--- config.mk ---
export PLATFORM = ihp-sg13g2
export DESIGN_NAME = hazard_tracker_flat
export DESIGN_NICKNAME = d
export VERILOG_FILES = /design/src/rtl/hazard_tracker_pkg.sv /design/src/rtl/hazard_tracker_if.sv /design/src/rtl/hazard_tracker_stage_reg.sv /design/src/rtl/hazard_tracker.sv /design/src/flat_wrapper.sv
export SDC_FILE = /design/constraint.sdc
export NUM_CORES = 1
export LEC_CHECK = 0
export ABC_AREA = 1
export BUFFER_PORTS_ARGS = -buffer_cell sg13g2_buf_4
export CAP_MARGIN = 30
export CORE_UTILIZATION = 54
export DETAILED_ROUTE_END_ITERATION = 8
export PLACE_DENSITY_LB_ADDON = 0.05
export SYNTH_ARGS = -nofsm -noshare
export SYNTH_HDL_FRONTEND = slang
export SYNTH_HIERARCHICAL = 1
export SYNTH_SLANG_ARGS = --single-unit
export TNS_END_PERCENT = 5
--- constraint.sdc ---
create_clock -name clk -period 2.5 [get_ports clk]
set_clock_uncertainty 0.2 [all_clocks]
set_input_delay 0.125 -clock clk [delete_from_list [all_inputs] [get_ports clk]]
set_output_delay 0.125 -clock clk [all_outputs]
set_load 0.05 [all_outputs]
--- src/rtl/hazard_tracker_pkg.sv ---
// rtl/hazard_tracker_pkg.sv - shared widths, result-class codes, stage layouts and stall helper
package hazard_tracker_pkg;

  localparam int AW = 5;
  localparam int RW = 3;
  localparam int TW = 2;

  localparam logic [RW-1:0] RES_NW    = 3'd0;
  localparam logic [RW-1:0] RES_ALU   = 3'd1;
  localparam logic [RW-1:0] RES_DM    = 3'd2;
  localparam logic [RW-1:0] RES_PC    = 3'd3;
  localparam logic [RW-1:0] RES_OTHER = 3'd4;

  localparam logic [TW-1:0] TUSE_UNUSED = 2'd3;

  typedef struct packed {
    logic [AW-1:0] a1;
    logic [AW-1:0] a2;
    logic [AW-1:0] a3;
    logic [RW-1:0] res;
    logic [TW-1:0] tnew;
  } e_stage_t;

  typedef struct packed {
    logic [AW-1:0] a2;
    logic [AW-1:0] a3;
    logic [RW-1:0] res;
    logic [TW-1:0] tnew;
  } m_stage_t;

  typedef struct packed {
    logic [AW-1:0] a3;
    logic [RW-1:0] res;
  } w_stage_t;

  // The bubble doubles as the reset value of every stage.
  localparam e_stage_t E_BUBBLE = '{a1: '0, a2: '0, a3: '0, res: RES_NW, tnew: '0};
  localparam m_stage_t M_RESET  = '{a2: '0, a3: '0, res: RES_NW, tnew: '0};
  localparam w_stage_t W_RESET  = '{a3: '0, res: RES_NW};

  // An operand stalls when an in-flight producer of it will not have its result by Tuse.
  function automatic logic operand_stall(
    input logic [AW-1:0] addr,
    input logic [TW-1:0] tuse,
    input e_stage_t      e,
    input m_stage_t      m
  );
    logic hit_e;
    logic hit_m;
    hit_e = (addr == e.a3) && (e.res != RES_NW) && (e.tnew > tuse);
    hit_m = (addr == m.a3) && (m.res != RES_NW) && (m.tnew > tuse);
    return (addr != '0) && (tuse != TUSE_UNUSED) && (hit_e || hit_m);
  endfunction

endpackage

--- src/rtl/hazard_tracker_if.sv ---
// rtl/hazard_tracker_if.sv - D-stage inputs and forwarding buses of the hazard tracker
interface hazard_tracker_if;
  import hazard_tracker_pkg::*;

  logic [AW-1:0] a1_d;
  logic [AW-1:0] a2_d;
  logic [AW-1:0] a3_d;
  logic [RW-1:0] res_d;
  logic [TW-1:0] tnew_d;
  logic [TW-1:0] tuse_rs;
  logic [TW-1:0] tuse_rt;
  logic [39:0]   abus;
  logic [8:0]    resbus;
  logic          stall;

  modport master (
    output a1_d, a2_d, a3_d, res_d, tnew_d, tuse_rs, tuse_rt,
    input  abus, resbus, stall
  );

  modport slave (
    input  a1_d, a2_d, a3_d, res_d, tnew_d, tuse_rs, tuse_rt,
    output abus, resbus, stall
  );

endinterface

--- src/rtl/hazard_tracker_stage_reg.sv ---
// rtl/hazard_tracker_stage_reg.sv - width-parameterised pipeline register with async active-low clear
module hazard_stage_reg #(
  parameter int           W       = 8,
  parameter logic [W-1:0] RST_VAL = '0
) (
  input  logic         clk,
  input  logic         resetn,
  input  logic [W-1:0] d,
  output logic [W-1:0] q
);

  always_ff @(posedge clk or negedge resetn) begin
    if (!resetn) q <= RST_VAL;
    else         q <= d;
  end

endmodule

--- src/rtl/hazard_tracker.sv ---
// rtl/hazard_tracker.sv - tracks E/M/W destinations and Tnew, packs forwarding buses, raises D stall
module hazard_tracker
  import hazard_tracker_pkg::*;
(
  input  logic             clk,
  input  logic             reset,
  hazard_tracker_if.slave  hif
);

  e_stage_t e_q, e_d;
  m_stage_t m_q, m_d;
  w_stage_t w_q, w_d;
  logic     stall_rs, stall_rt, stall;

  always_comb begin
    stall_rs = operand_stall(hif.a1_d, hif.tuse_rs, e_q, m_q);
    stall_rt = operand_stall(hif.a2_d, hif.tuse_rt, e_q, m_q);
    stall    = stall_rs | stall_rt;
  end

  always_comb begin
    e_d = E_BUBBLE;
    if (!stall) begin
      e_d.a1   = hif.a1_d;
      e_d.a2   = hif.a2_d;
      e_d.tnew = hif.tnew_d;
      // A $0 writer or a non-writer never shows up as a producer downstream.
      if ((hif.a3_d != '0) && (hif.res_d != RES_NW)) begin
        e_d.a3  = hif.a3_d;
        e_d.res = hif.res_d;
      end
    end

    m_d.a2   = e_q.a2;
    m_d.a3   = e_q.a3;
    m_d.res  = e_q.res;
    m_d.tnew = (e_q.tnew == '0) ? '0 : e_q.tnew - 1'b1;

    w_d.a3   = m_q.a3;
    w_d.res  = m_q.res;
  end

  hazard_stage_reg #(.W($bits(e_stage_t)), .RST_VAL(E_BUBBLE)) u_e_reg (
    .clk(clk), .resetn(reset), .d(e_d), .q(e_q)
  );

  hazard_stage_reg #(.W($bits(m_stage_t)), .RST_VAL(M_RESET)) u_m_reg (
    .clk(clk), .resetn(reset), .d(m_d), .q(m_q)
  );

  hazard_stage_reg #(.W($bits(w_stage_t)), .RST_VAL(W_RESET)) u_w_reg (
    .clk(clk), .resetn(reset), .d(w_d), .q(w_q)
  );

  assign hif.abus   = {w_q.a3, m_q.a3, e_q.a3, m_q.a2, e_q.a2, e_q.a1, hif.a2_d, hif.a1_d};
  assign hif.resbus = {w_q.res, m_q.res, e_q.res};
  assign hif.stall  = stall;

endmodule

--- src/flat_wrapper.sv ---
// flat-port wrapper written by rule: the top's interface ports become plain ports
module hazard_tracker_flat import hazard_tracker_pkg::*;
  (clk, reset, hif_a1_d, hif_a2_d, hif_a3_d, hif_res_d, hif_tnew_d, hif_tuse_rs, hif_tuse_rt, hif_abus, hif_resbus, hif_stall);
  hazard_tracker_if hif_i ();
  input  logic clk;
  input  logic reset;
  input wire logic [$bits(hif_i.a1_d)-1:0] hif_a1_d;
  input wire logic [$bits(hif_i.a2_d)-1:0] hif_a2_d;
  input wire logic [$bits(hif_i.a3_d)-1:0] hif_a3_d;
  input wire logic [$bits(hif_i.res_d)-1:0] hif_res_d;
  input wire logic [$bits(hif_i.tnew_d)-1:0] hif_tnew_d;
  input wire logic [$bits(hif_i.tuse_rs)-1:0] hif_tuse_rs;
  input wire logic [$bits(hif_i.tuse_rt)-1:0] hif_tuse_rt;
  output wire logic [$bits(hif_i.abus)-1:0] hif_abus;
  output wire logic [$bits(hif_i.resbus)-1:0] hif_resbus;
  output wire logic [$bits(hif_i.stall)-1:0] hif_stall;
  assign hif_i.a1_d = hif_a1_d;
  assign hif_i.a2_d = hif_a2_d;
  assign hif_i.a3_d = hif_a3_d;
  assign hif_i.res_d = hif_res_d;
  assign hif_i.tnew_d = hif_tnew_d;
  assign hif_i.tuse_rs = hif_tuse_rs;
  assign hif_i.tuse_rt = hif_tuse_rt;
  assign hif_abus = hif_i.abus;
  assign hif_resbus = hif_i.resbus;
  assign hif_stall = hif_i.stall;
  hazard_tracker u_core (.clk(clk), .reset(reset), .hif(hif_i));
endmodule
--- ihp-sg13g2_excerpts/config.mk ---
# Excerpt of ihp-sg13g2/config.mk
# The design's config.mk overrides what is set with ?=.
export DONT_USE_CELLS += \
sg13g2_lgcp_1 \
sg13g2_sighold \
sg13g2_slgcp_1 \
sg13g2_dfrbp_2
export IO_PLACER_V ?= Metal2
export IO_PLACER_H ?= Metal3
export CORE_MARGIN ?= 17.5
export PLACE_DENSITY ?= 0.65
export MIN_ROUTING_LAYER    ?= Metal2
export MAX_ROUTING_LAYER    ?= Metal5
--- ihp-sg13g2_excerpts/tech.lef ---
# Excerpt of ihp-sg13g2/lef/sg13g2_tech.lef
LAYER Metal1
  TYPE ROUTING ;
  DIRECTION HORIZONTAL ;
  PITCH 0.42 ;
  WIDTH 0.16 ;
END Metal1
LAYER Metal2
  TYPE ROUTING ;
  DIRECTION VERTICAL ;
  PITCH 0.48 ;
  WIDTH 0.20 ;
END Metal2
LAYER Metal3
  TYPE ROUTING ;
  DIRECTION HORIZONTAL ;
  PITCH 0.42 ;
  WIDTH 0.20 ;
END Metal3
LAYER Metal4
  TYPE ROUTING ;
  DIRECTION VERTICAL ;
  PITCH 0.48 ;
  WIDTH 0.20 ;
END Metal4
LAYER Metal5
  TYPE ROUTING ;
  DIRECTION HORIZONTAL ;
  PITCH 0.42 ;
  WIDTH 0.20 ;
END Metal5
# Excerpt of ihp-sg13g2/lef/sg13g2_stdcell.lef
SITE CoreSite
  CLASS CORE ;
  SIZE 0.48 BY 3.78 ;
END CoreSite
--- ihp-sg13g2_excerpts/setRC.tcl ---
# Excerpt of ihp-sg13g2/setRC.tcl
# kohm/um and pF/um, for estimates until the routed wires are extracted.
set_layer_rc -layer Metal2 -resistance 2.53519E-03 -capacitance 1.69121E-04
set_layer_rc -layer Metal3 -resistance 1.54329E-03 -capacitance 1.82832E-04
set_layer_rc -layer Metal4 -resistance 6.31424E-04 -capacitance 1.66454E-04
set_layer_rc -layer Metal5 -resistance 6.84051E-04 -capacitance 8.57431E-05
set_wire_rc -signal -resistance 2.07259E-03 -capacitance 1.73072E-04
set_wire_rc -clock -resistance 2.48603E-03 -capacitance 1.44812E-04
--- ihp-sg13g2_excerpts/cells.lib ---
/* Parts of the Liberty data used for synthesis and timing (excerpt, values as in the source). It
   holds, for a selection of cell families, the type with the most total area after synthesis. It
   also covers part of the worst setup path after layout. Delay tables are given for some arcs of
   that path, cut to the rows and columns near its slews and loads. Other cells, attributes and
   tables are omitted. */
/* ihp-sg13g2/lib/sg13g2_stdcell_typ_1p20V_25C.lib */
library (sg13g2_stdcell_typ_1p20V_25C) {
  delay_model : table_lookup;
  capacitive_load_unit (1,pf);
  leakage_power_unit : "1pW";
  time_unit : "1ns";
  voltage_unit : "1V";
  input_threshold_pct_fall : 50;
  input_threshold_pct_rise : 50;
  nom_temperature : 25;
  nom_voltage : 1.2;
  output_threshold_pct_fall : 50;
  output_threshold_pct_rise : 50;
  slew_lower_threshold_pct_fall : 20;
  slew_lower_threshold_pct_rise : 20;
  slew_upper_threshold_pct_fall : 80;
  slew_upper_threshold_pct_rise : 80;
  operating_conditions (sg13g2_stdcell_typ_1p20V_25C) {
    process : 1;
    temperature : 25;
    voltage : 1.2;
  }
  lu_table_template (TIMING_DELAY_7x7ds1) {
    variable_1 : input_net_transition;
    variable_2 : total_output_net_capacitance;
  }
  cell (sg13g2_buf_1) {
    area : 7.2576;
    cell_leakage_power : 110.317;
    pin (X) {
      direction : "output";
      function : "A";
    }
    pin (A) {
      direction : "input";
      capacitance : 0.00226339;
    }
  }
  cell (sg13g2_buf_4) {
    area : 14.5152;
    pin (X) {
      direction : "output";
      function : "A";
      timing () {
        related_pin : "A";
        timing_sense : positive_unate;
        timing_type : combinational;
        cell_rise (TIMING_DELAY_7x7ds1) {
          index_1 ("0.0186, 0.0966, 0.174");
          index_2 ("0.001, 0.0936");
          values ( \
            "0.0708627, 0.146472", \
            "0.112562, 0.189354", \
            "0.142069, 0.221334" \
          );
        }
      }
    }
    pin (A) {
      direction : "input";
      capacitance : 0.00370215;
    }
  }
  cell (sg13g2_dfrbpq_1) {
    area : 48.9888;
    cell_leakage_power : 510.516;
    pin (Q) {
      direction : "output";
      function : "IQ";
    }
    pin (CLK) {
      direction : "input";
      capacitance : 0.00276968;
    }
    pin (D) {
      direction : "input";
      capacitance : 0.00141962;
    }
    pin (RESET_B) {
      direction : "input";
      capacitance : 0.00508666;
    }
    ff (IQ,IQN) {
      clear : "RESET_B'";
      clocked_on : "CLK";
      next_state : "D";
    }
  }
  cell (sg13g2_dlygate4sd3_1) {
    area : 16.3296;
    pin (X) {
      direction : "output";
      function : "A";
      timing () {
        related_pin : "A";
        timing_sense : positive_unate;
        timing_type : combinational;
        cell_fall (TIMING_DELAY_7x7ds1) {
          index_1 ("0.0186, 0.0966, 0.174");
          index_2 ("0.001, 0.0234");
          values ( \
            "0.35893, 0.437052", \
            "0.402075, 0.480173", \
            "0.438218, 0.516379" \
          );
        }
      }
    }
    pin (A) {
      direction : "input";
      capacitance : 0.00150175;
    }
  }
  cell (sg13g2_inv_2) {
    area : 7.2576;
    pin (Y) {
      direction : "output";
      function : "!(A)";
      timing () {
        related_pin : "A";
        timing_sense : negative_unate;
        timing_type : combinational;
        cell_rise (TIMING_DELAY_7x7ds1) {
          index_1 ("0.0186, 0.0966");
          index_2 ("0.001, 0.0468");
          values ( \
            "0.0178818, 0.0843021", \
            "0.0336635, 0.126716" \
          );
        }
      }
    }
    pin (A) {
      direction : "input";
      capacitance : 0.00567488;
    }
  }
  cell (sg13g2_nand2_1) {
    area : 7.2576;
    cell_leakage_power : 81.2456;
    pin (Y) {
      direction : "output";
      function : "!(A*B)";
    }
    pin (A) {
      direction : "input";
      capacitance : 0.00288593;
    }
    pin (B) {
      direction : "input";
      capacitance : 0.00297812;
    }
  }
  cell (sg13g2_nand2_2) {
    area : 10.8864;
    pin (Y) {
      direction : "output";
      function : "!(A*B)";
      timing () {
        related_pin : "A";
        timing_sense : negative_unate;
        timing_type : combinational;
        cell_fall (TIMING_DELAY_7x7ds1) {
          index_1 ("0.0186, 0.0966");
          index_2 ("0.001, 0.0468, 0.078");
          values ( \
            "0.027759, 0.128487, 0.194985", \
            "0.0486642, 0.169885, 0.237191" \
          );
        }
      }
    }
    pin (A) {
      direction : "input";
      capacitance : 0.00559162;
    }
    pin (B) {
      direction : "input";
      capacitance : 0.00571313;
    }
  }
  cell (sg13g2_nor2_2) {
    area : 10.8864;
    pin (Y) {
      direction : "output";
      function : "!(A+B)";
      timing () {
        related_pin : "B";
        timing_sense : negative_unate;
        timing_type : combinational;
        cell_fall (TIMING_DELAY_7x7ds1) {
          index_1 ("0.0186, 0.0966");
          index_2 ("0.001, 0.0234, 0.039");
          values ( \
            "0.0197571, 0.0476104, 0.0650549", \
            "0.0386333, 0.0870498, 0.10944" \
          );
        }
      }
    }
    pin (A) {
      direction : "input";
      capacitance : 0.00580332;
    }
    pin (B) {
      direction : "input";
      capacitance : 0.00560432;
    }
  }
  cell (sg13g2_nor2b_2) {
    area : 12.7008;
    cell_leakage_power : 219.031;
    pin (Y) {
      direction : "output";
      function : "!(A+!B_N)";
    }
    pin (A) {
      direction : "input";
      capacitance : 0.00567165;
    }
    pin (B_N) {
      direction : "input";
      capacitance : 0.00268047;
    }
  }
  cell (sg13g2_xnor2_1) {
    area : 14.5152;
    cell_leakage_power : 194.767;
    pin (Y) {
      direction : "output";
      function : "!(A^B)";
    }
    pin (A) {
      direction : "input";
      capacitance : 0.00562179;
    }
    pin (B) {
      direction : "input";
      capacitance : 0.00508831;
    }
  }
}
Word level (Yosys, flattened, before mapping)
Cells that the tools add are included.

cells by class
  add/subtract/negate cells = 1
  multipliers = 0
  divide/modulo/power cells = 0
  $lt $le $gt $ge = 4
  equality and inequality tests = 6
  shifts and indexed selects = 0
  muxes and demuxes = 3
  bitwise operators = 1
  reductions and logical operators = 22

operators with widths
  kind                 number
  $eq 5x5->1           4
  $mux 20              1
  $reduce_bool 5->1    3
  $logic_and 1x1->1    13
  $reduce_bool 3->1    3
  $gt 2x2->1           4
  $mux 8               1
  $ne 2x2->1 const B   2
  $logic_not 2->1      1
  $logic_or 1x1->1     2
  $mux 2               1
  $sub 2x1->2 const B  1
  $or 1x1->1           1

word-level totals
  register bits after elaboration = 43
  latch bits = 0
  memory bits (writable) = 0
  memory bits (read-only) = 0
  input bits = 26
  logic and storage cells = 40
  memories = 0

Logic depth before layout (Yosys ltp)
  depth after elaboration = 7
  mapped depth = 11

By module
Netlist, hierarchy kept.

modules (own cells, without submodules)
  module                              times used  cells each  area each (um2)  seq. area each (um2)
  hazard_tracker                      1           142         1366.2           0.0
  hazard_stage_reg at u_core.u_e_reg  1           20          979.8            979.8
  hazard_stage_reg at u_core.u_m_reg  1           15          734.8            734.8
  hazard_stage_reg at u_core.u_w_reg  1           8           391.9            391.9

Worst setup path before layout
OpenSTA, ideal clock, no wires.

  kind = register -> register
  from = register u_core.u_e_reg.q[7]
  to = register u_core.u_e_reg.q[5]
  arrival time = 0.941 ns
  data required time = 2.182 ns
  slack = 1.241 ns
  stages on the path, launching flop included = 10
  buffers on the path = 1
  clock period less this slack = 1.259 ns
  path through = dfrbpq_1 > xnor2_1 > nand2_1 > nor2_2 > nand2_2 > nand2_2 > nand2_2 > nand2_2 > buf_8 > nor2b_2

RTL lines
  element                 line                            source
  from (decl)             hazard_tracker_stage_reg.sv:9   output logic [W-1:0] q
  from (signal assigned)  hazard_tracker_stage_reg.sv:13  if (!resetn) q <= RST_VAL;
  from (signal assigned)  hazard_tracker_stage_reg.sv:14  else q <= d;

Worst setup path after layout
  from = input hif_a2_d[0]
  to = output hif_stall

on the way
  longest elaborated chain between the ends = 6
  elaborated cells between the ends (all ways) = 11
  those cells by class = eq/ne (2); bitwise (1); reduce/logical (8)

RTL lines
  element                                             line                                                source
  from (decl)                                         flat_wrapper.sv:8                                   input wire logic [$bits(hif_i.a2_d)-1:0] hif_a2_d;
  $eq 5x5->1 (on tied branches)                       hazard_tracker_pkg.sv:50, hazard_tracker_pkg.sv:51
  $logic_and 1x1->1 (on tied branches) (2 in series)  hazard_tracker_pkg.sv:50, hazard_tracker_pkg.sv:51
  $logic_or 1x1->1                                    hazard_tracker_pkg.sv:52                            return (addr != '0) && (tuse != TUSE_UNUSED) && (hit_e || hit_m);
  $logic_and 1x1->1 *                                 hazard_tracker_pkg.sv:52
  $or 1x1->1 *                                        hazard_tracker.sv:18                                stall = stall_rs | stall_rt;
  to (decl)                                           flat_wrapper.sv:16                                  output wire logic [$bits(hif_i.stall)-1:0] hif_stall;

Every way passes the cells marked *; elsewhere a longest branch is shown, timed or not.

Cells and area after synthesis, for the excerpt's cell types
instances and area
  library cell      number  area (um2)
  dfrbpq_1          43      2106.5
  nand2_1           40      290.3
  nor2b_2           19      241.3
  xnor2_1           16      232.2
  nor2_2            7       76.2
  buf_1             10      72.6
  nand2_2           6       65.3
  inv_2             8       58.1
  other types (11)  36      330.2
  total             185     3472.7

Slew, load and delay along the final worst setup path
With extracted wires. A load is pins plus wire; the timer also models wire resistance, so a delay can differ from the table's value at that load.

launch
  kind = input -> output
  input arrival = 0.1250 ns

arcs
  library cell   timing arc  edge in and out  input wire delay (ns)  input slew (ns)  fanout  load (pF)  arc delay (ns)  output arrival (ns)
  dlygate4sd3_1  A -> X      fall -> fall     0.0001                 0.0001           1       0.0060     0.3662          0.4913
  buf_4          A -> X      fall -> fall     0.0001                 0.0452           4       0.0263     0.0928          0.5841
  inv_2          A -> Y      fall -> rise     0.0002                 0.0343           3       0.0183     0.0480          0.6323
  nor2_2         B -> Y      rise -> fall     0.0002                 0.0455           1       0.0041     0.0312          0.6637
  nor2_1         B -> Y      fall -> rise     0.0000                 0.0360           1       0.0039     0.0579          0.7216
  nand2_1        A -> Y      rise -> fall     0.0000                 0.0522           1       0.0035     0.0513          0.7729
  nor2_1         B -> Y      fall -> rise     0.0000                 0.0375           1       0.0060     0.0714          0.8444
  nand2_1        A -> Y      rise -> fall     0.0001                 0.0697           1       0.0038     0.0582          0.9027
  nand2_1        A -> Y      fall -> rise     0.0000                 0.0420           1       0.0085     0.0526          0.9553
  nand2_2        A -> Y      rise -> fall     0.0001                 0.0491           1       0.0065     0.0489          1.0043
  nand2_2        A -> Y      fall -> rise     0.0001                 0.0390           8       0.0507     0.1030          1.1074
  buf_4          A -> X      rise -> rise     0.0007                 0.1138           1       0.0552     0.1637          1.2718

end of the path
  arrival time = 1.2729 ns
  data required time = 2.1750 ns
  slack = 0.9021 ns

==> metrics <==
status=completed; Final Net Count=314; Post-Syn Area=between 3000 and 4000 µm²; Synth area leader=dfrbpq_1; maximum vdd drop=about 0.0027 V; core box area=6020 µm²; vias in the first global route=1589; # setup viols final=0; delay-heaviest family, CP=buffers and inverters; n_diodes=0; Critical Path, Cell by Cell=dlygate4sd3_1 -> buf_4 -> inv_2 -> nor2_2 -> nor2_1 -> nand2_1 -> nor2_1 -> nand2_1 -> nand2_1 -> nand2_2 -> nand2_2 -> buf_4; share of cells above drive strength 1=between 40% and 50%; CTS max path bufs=2; Crit. End Element=output port; #FFs+latches synth=43; synth warn=7; Tcrit/Tclk final=63.9%; Hold Crit Class=flip-flop to flip-flop; Fin Setup TNS=0 ns; Root Driver=buf_4; Tot GR Track Use=under 10%; count of final hold-check violations=0; top cell type's share of synthesized area=roughly three fifths; Crit path top cell by count=nand2_1; first-pass GRT wire length=about 10000 µm; DP Area=between 4000 and 5000 µm²; maximum fanout along the worst path=8; placed cell count=256; r2r setup slk=1.10 ns; Critical Path Start Type=input port; gr ovfl total=0; hold path depth=0; hold_sp=u_core/u_e_reg/q[14]; critical path class=input port to output port; top-count cell post-synth=dfrbpq_1; Critical Path RT=roughly 2.2 ns; Die Y=approximately 120 µm; clk sinks=43; Synth Flop Type=dfrbpq_1; cell row count=20; largest net degree at the start of global routing=9; Storage cell area=between 2000 and 2500 µm²; Worst Hold End=u_core/u_m_reg/q[14]; post-CTS sizing=0; synthesized area per cell=between 15 and 20 µm²; simple-gate portion of the synthesized area=26.1%; CTS clk-pin slew, worst paths=0.04 ns; CTS tree=done; Slew @ Worst Pin=0.289 ns; sequential area share after synthesis=60.7%; DRT antenna net count=0; DIE AREA=13300 µm²; Buf+Inv Stages, Crit Path=4; Power, Total=1.56 mW; H-tree Lvls=3; area of the multi-input gates=about 1200 µm²; Avg WL per Cell=23.1 µm; minimum clock period=about 1.6 ns; Die Span X=around 120 µm; Pleak=114 nW; pre-CTS WS=~1.1 ns; Area Growth Syn to Fin=44.0%; TAP cells=0; initial antenna violation count=0; Slowest cell on crit path=dlygate4sd3_1; DRT Wirelength=between 6000 and 7000 µm; gp weighted congestion=a little over 0.5; fin area=5000 µm²; Synth Net Count=around 210; Initial Util=between 50% and 60%; RSZ-0062 raised after global routing=no; CTS buffer count=9; final worst slack=about 0.9 ns; synth cell count leaders=dfrbpq_1, nand2_1, nor2b_2; via count=1422; drt via density=4.89; DRC Markers=0; first-pass iteration count of the detailed router=4; max-slew violations=0; CP arrival=1.27 ns; compound-cell area share of the yosys netlist=less than 1%; Worst R2R Path Depth=9; Crit Reg-Reg Startpoint=u_core/u_e_reg/q[6]; PwrDens=312 nW/µm²; WP depth=12; Port Buf Inserts=between 70 and 80; initial DRC count=70; maxcap violations=0; Final HPWL DP=about 5200 µm; crit-path max cell delay=around 0.37 ns; Post-Syn Instances=185; fmax=approximately 630 MHz; IO Pins=between 70 and 80; fin cells=approximately 290; headroom to the max-slew limit=88.5%; fillcell total=approximately 220; xor/xnor share of the synthesized area=under 10%; synth unique cells=19; mux contribution to synthesized area=0%; worst skew pair latency=~0.23 ns; largest family of logic cells by synthesized area=simple AND/OR/NAND/NOR gates; Crit Reg-Reg Endpoint=u_core/u_e_reg/q[19]; max-fanout violation count=0; Synth area leaders=dfrbpq_1, nand2_1, nor2b_2, xnor2_1, nor2_1
## report_power, final
group,switching [mW],internal (mW),total [mW]
Sequential,0.0206,0.965,0.985
Combinational,0.160,0.127,0.287
Clock,0.151,0.138,0.289
## worst max-delay path by stage
stage | from | to | slack, ns
6_report | hif_a2_d[0] | hif_stall | 0.90
5_1_grt | hif_a2_d[0] | hif_stall | 0.77
4_1_cts | hif_a2_d[0] | hif_stall | 0.88
3_5_place_dp | u_core/u_e_reg/q[6] | u_core/u_e_reg/q[19] | 1.13
3_3_place_gp | u_core/u_e_reg/q[6] | u_core/u_e_reg/q[19] | 1.14
2_1_floorplan | u_core/u_e_reg/q[7] | u_core/u_e_reg/q[5] | 1.24
## per-stage QoR
step | util [%] | hold slack (ns)
floorplan | - | 0.0151
global placement | 74.7 | -0.00240
detailed placement | 74.7 | 0.000543
CTS | 83.0 | 0.0118
global route | 83.0 | 0.0182
finish | 83.0 | 0.00972
## cell type report
| cell class | instances | area share [%] |
|---|---|---|
| Timing Repair Buffer | 104 | 29.8 |
| Multi-Input combinational cell | 116 | 23.0 |
| Sequential cell | 43 | 42.1 |
| Inverter | 14 | 1.92 |
| Clock inverter | 5 | 0.544 |
| Clock buffer | 9 | 2.61 |
## sequential cells by signal (all words and copies together), names as in the netlist
register,count
u_core/u_e_reg/q,20
u_core/u_m_reg/q,15
u_core/u_w_reg/q,8
## cells by family after synthesis
logic type,count (synthesis)
compound gates,1
xor+xnor,16
buf+inv,26
flops,43
simple gates,99
## metal layers
layer / share of wire, % / GRT usage (%) / vias up / wire length [µm]
Metal5: 0 / 0 / - / 0
Metal1: - / - / 801 / -
Metal3: 41 / 11.5 / 23 / 2760
Metal4: 0.98 / 0 / 0 / 66
Metal2: 58 / 19.5 / 598 / 3910
## cells in the final DEF, fill, tap and decap left out, types with 8 or more instances in the layout
| cell | instances |
|---|---|
| buf_1 | 8 |
| nor2b_2 | 19 |
| dlygate4sd3_1 | 21 |
| inv_1 | 10 |
| buf_4 | 84 |
| nand2_1 | 40 |
| inv_2 | 8 |
| dfrbpq_1 | 43 |
| nor2_1 | 12 |
| xnor2_1 | 16 |
## what timing repair did
item | 4_1_cts | 5_1_grt
endpoints found under the hold margin | 21 | 0
hold buffers | 21 | 0
setup buffers | 0 | 0
Note: power is estimated with default switching activity, not from simulation.
